--- config.mk ---
export PLATFORM = ihp-sg13g2
export DESIGN_NAME = dcache_direct_mapped
export DESIGN_NICKNAME = d
export VERILOG_FILES = /design/src/rtl/dcache_direct_mapped.sv
export SDC_FILE = /design/constraint.sdc
export NUM_CORES = 1
export LEC_CHECK = 0
export BUFFER_PORTS_ARGS = -buffer_cell sg13g2_buf_1
export CAP_MARGIN = 20
export CORE_MARGIN = 18
export CORE_UTILIZATION = 50
export CTS_BUF_LIST = sg13g2_buf_4 sg13g2_buf_8 sg13g2_buf_16
export DETAILED_ROUTE_END_ITERATION = 10
export PLACE_DENSITY = 0.69
export REMOVE_ABC_BUFFERS = 1
export SLEW_MARGIN = 20
export SYNTH_ARGS = -nofsm -noshare
export SYNTH_HDL_FRONTEND = slang
export SYNTH_SLANG_ARGS = --single-unit
export TNS_END_PERCENT = 50
--- constraint.sdc ---
create_clock -name clk -period 3.7 [get_ports clk]
set_clock_uncertainty 0.2 [all_clocks]
set_input_delay 0 -clock clk [delete_from_list [all_inputs] [get_ports clk]]
set_output_delay 0 -clock clk [all_outputs]
set_load 0.05 [all_outputs]
--- src/rtl/dcache_direct_mapped.sv ---
// Direct-mapped, write-back, write-allocate data cache with 4-word lines.
// Hits resolve combinationally; misses stall the pipeline during 128-bit block transfers.
module dcache_direct_mapped #(
  parameter int INDEX_BITS = 3,
  parameter int TAG_BITS   = 25
) (
  input  logic         clk,
  input  logic         rst_n,
  input  logic         proc_read,
  input  logic         proc_write,
  input  logic [29:0]  proc_addr,
  input  logic [31:0]  proc_wdata,
  output logic         proc_stall,
  output logic [31:0]  proc_rdata,
  output logic         mem_read,
  output logic         mem_write,
  output logic [27:0]  mem_addr,
  output logic [127:0] mem_wdata,
  input  logic         mem_ready,
  input  logic [127:0] mem_rdata
);

  localparam int LINES = 1 << INDEX_BITS;

  localparam logic [1:0] IDLE      = 2'd0;
  localparam logic [1:0] WRITEBACK = 2'd1;
  localparam logic [1:0] ALLOCATE  = 2'd2;

  logic [1:0]          state;
  logic [LINES-1:0]    valid_q;
  logic [LINES-1:0]    dirty_q;
  logic [127:0]        data_q [LINES];
  logic [TAG_BITS-1:0] tag_q  [LINES];

  logic [INDEX_BITS-1:0] idx;
  logic [TAG_BITS-1:0]   tag;
  logic [1:0]            off;
  logic [6:0]            woff;
  logic                  req;
  logic                  hit;
  logic                  victim_dirty;
  logic                  idle_miss;
  logic                  wr_hit;
  logic                  fill;
  logic                  wb_done;

  assign off  = proc_addr[1:0];
  assign idx  = proc_addr[INDEX_BITS+1:2];
  assign tag  = proc_addr[29:INDEX_BITS+2];
  assign woff = {off, 5'b0};

  assign req          = proc_read | proc_write;
  assign hit          = valid_q[idx] && (tag_q[idx] == tag);
  assign victim_dirty = valid_q[idx] & dirty_q[idx];

  assign proc_stall = req & ((state != IDLE) | ~hit);
  assign proc_rdata = data_q[idx][woff +: 32];

  // A simultaneous read and write is treated as a write.
  assign idle_miss = rst_n & (state == IDLE) & req & ~hit;
  assign wr_hit    = rst_n & (state == IDLE) & proc_write & hit;
  assign fill      = rst_n & (state == ALLOCATE) & mem_ready;
  assign wb_done   = rst_n & (state == WRITEBACK) & mem_ready;

  // Control: state, line status bits and memory request strobes.
  always_ff @(posedge clk) begin
    if (!rst_n) begin
      state     <= IDLE;
      valid_q   <= '0;
      dirty_q   <= '0;
      mem_read  <= 1'b0;
      mem_write <= 1'b0;
    end else begin
      case (state)
        IDLE: begin
          if (wr_hit) begin
            dirty_q[idx] <= 1'b1;
          end else if (idle_miss) begin
            if (victim_dirty) begin
              state     <= WRITEBACK;
              mem_write <= 1'b1;
            end else begin
              state    <= ALLOCATE;
              mem_read <= 1'b1;
            end
          end
        end
        WRITEBACK: begin
          if (mem_ready) begin
            state     <= ALLOCATE;
            mem_write <= 1'b0;
            mem_read  <= 1'b1;
          end
        end
        ALLOCATE: begin
          if (mem_ready) begin
            state        <= IDLE;
            mem_read     <= 1'b0;
            valid_q[idx] <= 1'b1;
            dirty_q[idx] <= 1'b0;
          end
        end
        default: begin
          state     <= IDLE;
          mem_read  <= 1'b0;
          mem_write <= 1'b0;
        end
      endcase
    end
  end

  // Data path: line storage and memory-side address/victim registers, no reset.
  always_ff @(posedge clk) begin
    if (fill) begin
      data_q[idx] <= mem_rdata;
      tag_q[idx]  <= tag;
    end else if (wr_hit) begin
      data_q[idx][woff +: 32] <= proc_wdata;
    end

    if (idle_miss) begin
      if (victim_dirty) begin
        mem_addr  <= {tag_q[idx], idx};
        mem_wdata <= data_q[idx];
      end else begin
        mem_addr <= proc_addr[29:2];
      end
    end else if (wb_done) begin
      mem_addr <= proc_addr[29:2];
    end
  end

endmodule

**Word level (Yosys, flattened, before mapping)**

Memory sizes are Yosys's and may differ from the RTL's.
Cells that the tools add are included.

- Bits in registers: 176
- Bits in latches: 0
- Bits in writable memories: 1,224
- Bits in read-only memories: 0
- Bits of input ports: 195
- Output and inout port bits: 191
- Memories: 2

Memory list:

| name | depth | bits a word | rd ports | clocked after memory_dff | write ports | RTL line | text |
|---|---|---|---|---|---|---|---|
| data_q | 8 | 128 | 1 | 0 | 1 | 32 | `logic [127:0] data_q [LINES];` |
| tag_q | 8 | 25 | 1 | 0 | 1 | 33 | `logic [TAG_BITS-1:0] tag_q [LINES];` |

- $add $sub $neg: 1
- $mul: 0
- Div/mod/pow operators: 0
- Magnitude comparators: 2
- Equality and inequality tests: 10
- Shift-type cells: 3
- Mux-type cells: 161
- Bitwise logic cells: 147
- Reduce and logical (&&, ||, !) cells: 12

Operators with widths:

| cell | number |
|---|---|
| 2-to-1 mux 1 bit | 143 |
| OR 1 bit | 130 |
| 2-to-1 mux 128 bit | 1 |
| variable shift 32 x 9 -> 128 bit (first input constant) | 1 |
| indexed part select 128 x 8 -> 32 bit | 1 |
| indexed part select 32 x 9 -> 128 bit | 1 |
| 2-to-1 mux 28 bit | 3 |
| equality test 25 bit | 1 |
| 2-to-1 mux 8 bit | 2 |
| OR 8 bit | 2 |
| case mux 8 bit (2 select lines) | 1 |
| inequality test 2 bit (second input constant) | 7 |
| bitwise AND 1 bit | 11 |
| 2-to-1 mux 2 bit | 5 |
| AND reduction 5 bit | 2 |
| negation 7 -> 9 bit | 1 |
| bitwise AND 8 bit | 1 |
| inverter 8 bit | 1 |
| binary-select mux 1 bit (select 3 bit) | 2 |
| case mux 1 bit (3 select lines) | 2 |
| case mux 2 bit (3 select lines) | 1 |
| nonzero test 2 bit | 3 |
| < comparator 3 x 4 -> 1 bit (second input constant) | 1 |
| AND reduction 2 bit | 2 |
| other kinds (9) | 11 |

**Logic depth before layout (Yosys ltp)**

Gate-level depths: netlist of run 1.

- Word-level depth: 8
- Gate-level depth with buffers: 18

**Least setup slack after synthesis of run 1**

Ideal clock, no wire load.

- Path kind: input-to-reg
- Start point: input proc_addr[4]
- End point: memory data_q[0][58]
- Library setup time: 138 ps
- Data arrival time: 1,791 ps
- Required time: 3,362 ps
- Path slack: 1,571 ps
- Stages on the path: 16
- Path buffers: 7
- Path through: buf_16 buf_16 mux2_1 mux4_1 a21o_1 xor2_1 nor3_1 nand4_1 buf_4 nor4_2 buf_8 buf_16 nand3_1 buf_4 buf_16 a221oi_1

- Longest elaborated chain between the ends: 8
- Elaborated cells on any way between the ends: 11
- Those cells by class: eq/ne (1); mux (6); bitwise (2); reduce/logical (1); memory (1)

RTL lines:

| item | RTL line | text |
|---|---|---|
| start: declaration | 11 | `input logic [29:0] proc_addr,` |
| memory read (8 x 25 bit) / binary-select mux 1 bit (select 3 bit) (equally long branches) | - |  |
| equality test 25 bit / 2-to-1 mux 1 bit (equally long branches) | 53 | `assign hit = valid_q[idx] && (tag_q[idx] == tag);` |
| logical AND 1 bit | 53 |  |
| bitwise AND 1 bit | 61 | `assign wr_hit = rst_n & (state == IDLE) & proc_write & hit;` |
| 2-to-1 mux 1 bit | 117 | `end else if (wr_hit) begin` |
| 2-to-1 mux 1 bit | 114 | `if (fill) begin` |
| 2-to-1 mux 128 bit (not written as such) | 118 | `data_q[idx][woff +: 32] <= proc_wdata;` |
| 2-to-1 mux 1 bit (no line) / OR 1 bit (equally long branches) | - |  |
| end: declaration | 32 |  |

Parallel ways exist; a longest one is shown, timed or not. The select of a mux whose other input is x is not followed.

**Worst setup path in the final report of run 1**

- Start point: input proc_addr[3]
- End point: memory data_q[7][69]

Same word-level chain as after synthesis.

==> results.tsv, run 1 <==
metric	value	unit
drc	0	
die_area	0.3076	mm2
endpoint_kind	register	
power_density	272.3	mW/mm2
track_usage	17.71	%
routed-via-count	71160	
drv_fanout	1	
clockRootBuffer	buf_16	
tightest_slew	0.9917	ns
hold_path_startpoint	dirty_q[1]	
rr_worst_depth	15	
fin_ws	-0.005510	ns
ys_seq_area_share	51.01	%
place.gp.congestion	0.5464	
cap_viol_max_count	0	
synth_cells	7394	
clock_latency	0.46	ns
drive_above_1_share	6.226	%
clockBufferDepth	4	
clkSinkCount	1400	
grt_pass1_wl	615100	um
status	finished, violations left	
cts_buffers	225	
violations	fanout limit, setup timing	
r2r_start	tag_q[3][12]	
rrSetupSlack	0.15	ns
cts_tree	built	
worst_path_largest_cell_delay	0.45	ns
antenna_found_initial	10	
syn_area	0.1345	mm2
min_path_cells	2	
num_rows	136	
drtIter0Drc	7617	
ir_drop	12470	uV
initial_core_util	50.50	%
worst_hold_slack	0.09190	ns
wl_per_cell	44.06	um
dieHeight	554.6	um
ios	386	
clkTransAtPathRegs	0.02	ns
synth_comb_area_leader	compound AO/OA/AOI/OAI gates	
hp-class	reg2reg	
avgSynthCellArea	18.19	um2
layout_worst_path_cycle_share	100.1	%
tns	-0.005510	ns
numPortBuffers	385	
ys_types	35	
drt_pass1_iterations	5	
fp.dieW	554.6	um
start_kind	input pin	
hpwl	331000	um
path_max_fanout	8	
crit_top_cell	buf_1	
fin_nets	10180	
power	44.77	mW
core-area	0.2663	mm2
synth_compound_area_share	16.28	%
gr-total-overflow	0	
synth-seq-cells	1400	
tapCellCount	0	
drt_wl_total	440900	um
holdPathEnd	dirty_q[1]	
setup_violations	1	
timing.slew.headroom	60.45	%
power.leakage	7521	nW
yosys.area_share.simple	14.90	%
worstPathCellList	buf_1 -> dlygate4sd3_1 -> buf_1 -> mux2_1 -> mux4_1 -> a221oi_1 -> xnor2_1 -> nor3_1 -> nand4_1 -> buf_4 -> nor4_2 -> buf_2 -> buf_1 -> nand3_1 -> buf_4 -> buf_8 -> a221oi_1 -> dlygate4sd3_1	
grt_pass1_vias	68140	
crit_required	3.82	ns
r2r_end	data_q[7][69]	
fmax	269.9	MHz
crit_type	in2reg	
yosysWarningCount	1	
period_minus_slack	3.706	ns
syn2layout_area_growth	22.29	%
grt_max_degree	17	
final_max_slew_viol_count	0	
detail-route-antenna-nets	0	
critPathArrivalTime	3.83	ns
synthXorXnorAreaFrac	0.2483	%
htree_levels	5	
vias_per_cell	7.112	
synth_top_flop_cell	dfrbpq_1	
hold_viol	0	
antenna_cells	0	
synthMuxAreaShare	8.009	%
rsz0062_at_grt	no	
slowest_stage	dlygate4sd3_1	
kinds of logic after synthesis:
logic type             Yosys count
AO/OA/AOI/OAI                 1794
AND/OR/NAND/NOR               2589
XOR/XNOR                        23
buffers and inverters         1065
other                            1
multiplexers                   522
flip-flops                    1400
power breakdown:
group	internal, mW	switching [mW]
Sequential	24.3	1.10
Combinational	2.31	2.60
Clock	9.51	4.98
Total	36.1	8.69
cells in the final DEF (no fill, tap or decap), types with 210 or more instances in the layout:
cell type	instances
tiehi	1400
a221oi_1	856
dfrbpq_1	1400
nand2b_1	261
o21ai_1	225
a22oi_1	471
a21oi_1	210
dlygate4sd3_1	437
buf_1	1168
mux2_1	457
buf_16	244
nor2_1	2027
through the flow:
| step | area [um2] | setup WS (ns) | std cells | util [%] |
|---|---|---|---|---|
| after floorplan | 132100 | -6.614 | 7786 | - |
| after global placement | 146300 | 0.01708 | 9323 | 54.94 |
| after detailed placement | 146300 | -0.05306 | 9323 | 54.94 |
| after CTS | 164200 | 0.1030 | 9989 | 61.65 |
| after global routing | 164400 | 0.02479 | 10010 | 61.76 |
| final | 164400 | -0.005510 | 10010 | 61.76 |
final cells by class:
| class | count | area, um2 |
|---|---|---|
| tie cells | 1400 | 10160 |
| clock inverters | 2 | 10.89 |
| fillers | 13090 | 101800 |
| inverters | 58 | 321.1 |
| multi-input cells | 4928 | 53060 |
| flip-flops and latches | 1400 | 68580 |
| clock buffers | 242 | 10980 |
| repair buffers | 1976 | 21330 |
cells in the mapped netlist (13+ instances only):
library cell	instances	area [um2]
nand2_1	49	355.6
o21ai_1	225	2041
buf_1	681	4942
a22oi_1	471	5110
nand4_1	120	1306
dfrbpq_1	1400	68580
and2_1	30	272.2
a21o_1	30	381.0
xnor2_1	13	188.7
nand2b_1	261	2368
buf_16	85	3856
inv_1	55	299.4
buf_4	123	1785
buf_2	59	535.2
nand3_1	54	489.9
a21oi_1	210	1905
buf_8	59	1392
a221oi_1	856	12430
mux2_1	457	8292
nor2_1	2027	14710
nor2b_1	17	154.2
mux4_1	65	2477
worst max path at each step:
stage                      start            end  slack (ns)  cells after the start
detailed placement  proc_addr[4]  data_q[3][20]       -0.05                     16
floorplan           proc_addr[2]   data_q[6][0]       -6.61                      8
global route        proc_addr[3]  data_q[6][13]        0.02                     19
global placement    proc_addr[3]   data_q[3][0]        0.02                     18
finish              proc_addr[3]  data_q[7][69]      -0.006                     18
CTS                 proc_addr[3]  data_q[7][51]        0.10                     17
critical path: cells and delay by family:
kind,cells,cell delay (ns)
buffers and inverters,9,2.05
and+or+nand+nor,4,0.97
muxes,2,0.44
AOI/OAI and AO/OA,2,0.24
xor gates and xnor gates,1,0.12
registers in the layout (all words and copies together), names as in the netlist:
name	count
state	2
mem_write	1
mem_read	1
tag_q	200
mem_wdata	128
valid_q	8
dirty_q	8
mem_addr	28
data_q	1024
what timing repair did:
| action | 4_1_cts | 5_1_grt |
|---|---|---|
| hold buffers | 422 | 15 |
| setup endpoints to repair | 0 | 13 |
| endpoints found under the hold margin | 1271 | 55 |
| resized for setup | 0 | 1 |
| setup buffers | 0 | 2 |
routing by layer:
layer	wire, um	vias up	track usage (%)
Metal1	-	31660	-
Metal3	201700	5022	29.72
Metal2	188400	34120	39.21
Metal5	4029	-	0.2671
Metal4	46820	356	2.668
Note: power is estimated with default switching activity, not from simulation.
==> run 2: changes to the inputs <==
CORE_UTILIZATION = 55   (was 50)
PLACE_DENSITY = 0.75   (was 0.69)
==> results.tsv, run 2 (synthesis gave the netlist of run 1 again) <==
metric	value	unit	change
drt_pass1_iterations	5		unchanged
place.gp.congestion	0.5737		+5.0%
ios	386		unchanged
final_max_slew_viol_count	0		unchanged
setup_violations	1		unchanged
final-seq-area	0.06858	mm2	unchanged
layout_worst_path_cycle_share	100.5	%	+0.38 points
track_usage	19.12	%	+1.4 points
crit_type	in2reg		
rrSetupSlack	0.25	ns	+0.10 ns
core-area	0.2427	mm2	-8.8%
path_max_fanout	7		-1
post-place-cells	9348		+0.27%
place_area	0.1452	mm2	-0.71%
fin_ws	-0.01970	ns	-0.01419 ns
critPathArrivalTime	3.84	ns	about the same
gr-total-overflow	0		unchanged
clkSinkCount	1400		unchanged
routed-via-count	72070		+1.3%
final_area	0.1629	mm2	-0.96%
clkTransAtPathRegs	0.02	ns	about the same
ir_drop	5702	uV	-54%
drc	0		unchanged
tightest_slew	1.071	ns	+0.07973 ns
cts_buffers	224		-0.44%
num_rows	130		-4.4%
multi_input_area	0.05305	mm2	about the same
htree_levels	5		unchanged
grt_pass1_wl	607600	um	-1.2%
regMostFlops	data_q		
final_cells	10000		-0.040%
detail-route-antenna-nets	0		unchanged
dieHeight	530.5	um	-4.4%
grt_pass1_vias	68770		+0.94%
tapCellCount	0		unchanged
fmax	268.8	MHz	-0.38%
crit_start	proc_addr[2]		
fp.dieW	530.5	um	-4.4%
antenna_found_initial	4		-6
hp-class	in2reg		
largest_registers	data_q x1024, tag_q x200, mem_wdata x128		
clock_latency	0.45	ns	about the same
clockRootBuffer	buf_16		
timing.slew.headroom	57.27	%	-3.2 points
drt_wl_total	432600	um	-1.9%
power.leakage	6185	nW	-18%
antenna_cells	0		unchanged
drtIter0Drc	7607		-0.13%
clockBufferDepth	4		unchanged
nFillCells	10970		-16%
wl_per_cell	43.25	um	-1.9%
switchingPower	8.622	mW	-0.78%
drv_fanout	1		unchanged
cap_viol_max_count	0		unchanged
dpl_worst_slack	0.1619	ns	+0.2150 ns
fin_nets	10180		unchanged
initial_core_util	55.40	%	+4.9 points
largest_reg_flops	1024		unchanged
pwr-share-comb	11.0	%	about the same
crit_required	3.82	ns	about the same
tns	-0.01970	ns	-0.01419 ns
numPortBuffers	385		unchanged
switching_share	19.34	%	-0.070 points
violations	fanout limit, setup timing		
cts_tree	built		
hpwl	321800	um	-2.8%
r2r_end	data_q[0][52]		
final_common_cell	nor2_1		
worst_hold_slack	0.08957	ns	-0.002331 ns
hold_viol	0		unchanged
vias_per_cell	7.205		+1.3%
endpoint_kind	register		
die_area	0.2814	mm2	-8.5%
layout_common_cells	nor2_1 (2027), dfrbpq_1 (1400), tiehi (1400)		
r2r_start	tag_q[2][7]		
power.share.clock	32.1	%	-0.3 points
seqPwrFrac	56.9	%	+0.3 points
status	finished, violations left		
power_density	273.8	mW/mm2	+0.55%
p_int	35.95	mW	-0.33%
drive_above_1_share	5.729	%	-0.50 points
grt_max_degree	17		unchanged
period_minus_slack	3.720	ns	+0.01419 ns
worstSetupEndpoint	data_q[0][52]		
syn2layout_area_growth	21.11	%	
start_kind	input pin		
rr_worst_depth	15		unchanged
run 2: changes by cell type in the layout (fill, tap and decap cells not counted), sizes merged:
cell | previous run | this run
buf | 1781 | 1806
dlygate4sd3 | 437 | 410
inv | 60 | 58
run 2: worst min-delay path by stage:
stage                              start             end  slack (ns)  cells past startpoint
after global placement     proc_addr[21]    tag_q[5][16]        0.03                      2
after detailed placement   proc_addr[21]    tag_q[5][16]        0.04                      2
final                      mem_rdata[91]   data_q[2][91]        0.09                      5
after global routing      mem_rdata[127]  data_q[2][127]        0.01                      4
after floorplan                    rst_n        state[0]       -0.12                      2
after CTS                  proc_addr[11]     mem_addr[9]      0.0002                      4
run 2: per-stage QoR:
stage | utilization [%] | total power, mW
floorplan | - | 27.95
global placement | 59.84 | 29.54
detailed placement | 59.84 | 29.78
CTS | 67.06 | 44.17
global route | 67.10 | 45.41
finish | 67.10 | 44.58
run 2: worst max-delay path, stage by stage:
cell,delay [ns]
dlygate4sd3_1,0.35
buf_1,0.15
buf_2,0.21
buf_1,0.19
mux4_1,0.27
nor2_1,0.10
a221oi_1,0.07
buf_2,0.13
xor2_1,0.13
nor4_2,0.18
nand4_1,0.13
buf_4,0.12
nor4_2,0.21
buf_2,0.21
buf_1,0.15
nand3_1,0.14
buf_2,0.21
buf_1,0.24
a221oi_1,0.21
dlygate4sd3_1,0.42
run 2: repair_timing:
item	CTS	global route
hold buffers	409	1
gates resized for setup	0	15
setup buffers	0	6
hold endpoints to repair	1272	1
setup endpoints to repair	0	41
run 2: cell type report:
cell class / instances / area share (%)
clock buffers: 239 / 6.657
tie cells: 1400 / 6.239
inverters: 58 / 0.1972
flip-flops and latches: 1400 / 42.11
repair buffers: 1977 / 12.22
multi-input cells: 4928 / 32.58
run 2: power by group through the flow:
stage | clock (mW) | combinational (mW) | sequential (mW)
6_report | 14.3 | 4.92 | 25.4
5_1_grt | 14.7 | 5.26 | 25.5
4_1_cts | 14.1 | 4.75 | 25.3
3_5_place_dp | 0 | 4.35 | 25.4
3_3_place_gp | 0 | 4.19 | 25.3
2_1_floorplan | 0 | 2.81 | 25.1
run 2: routing by layer:
layer | vias up | part of all wire [%] | GRT usage, % | wire (um)
Metal1 | 31620 | - | - | -
Metal2 | 34150 | 41 | 41.95 | 179100
Metal3 | 5833 | 45 | 31.87 | 196800
Metal4 | 461 | 12 | 3.251 | 50500
Metal5 | - | 1.4 | 0.5023 | 6176
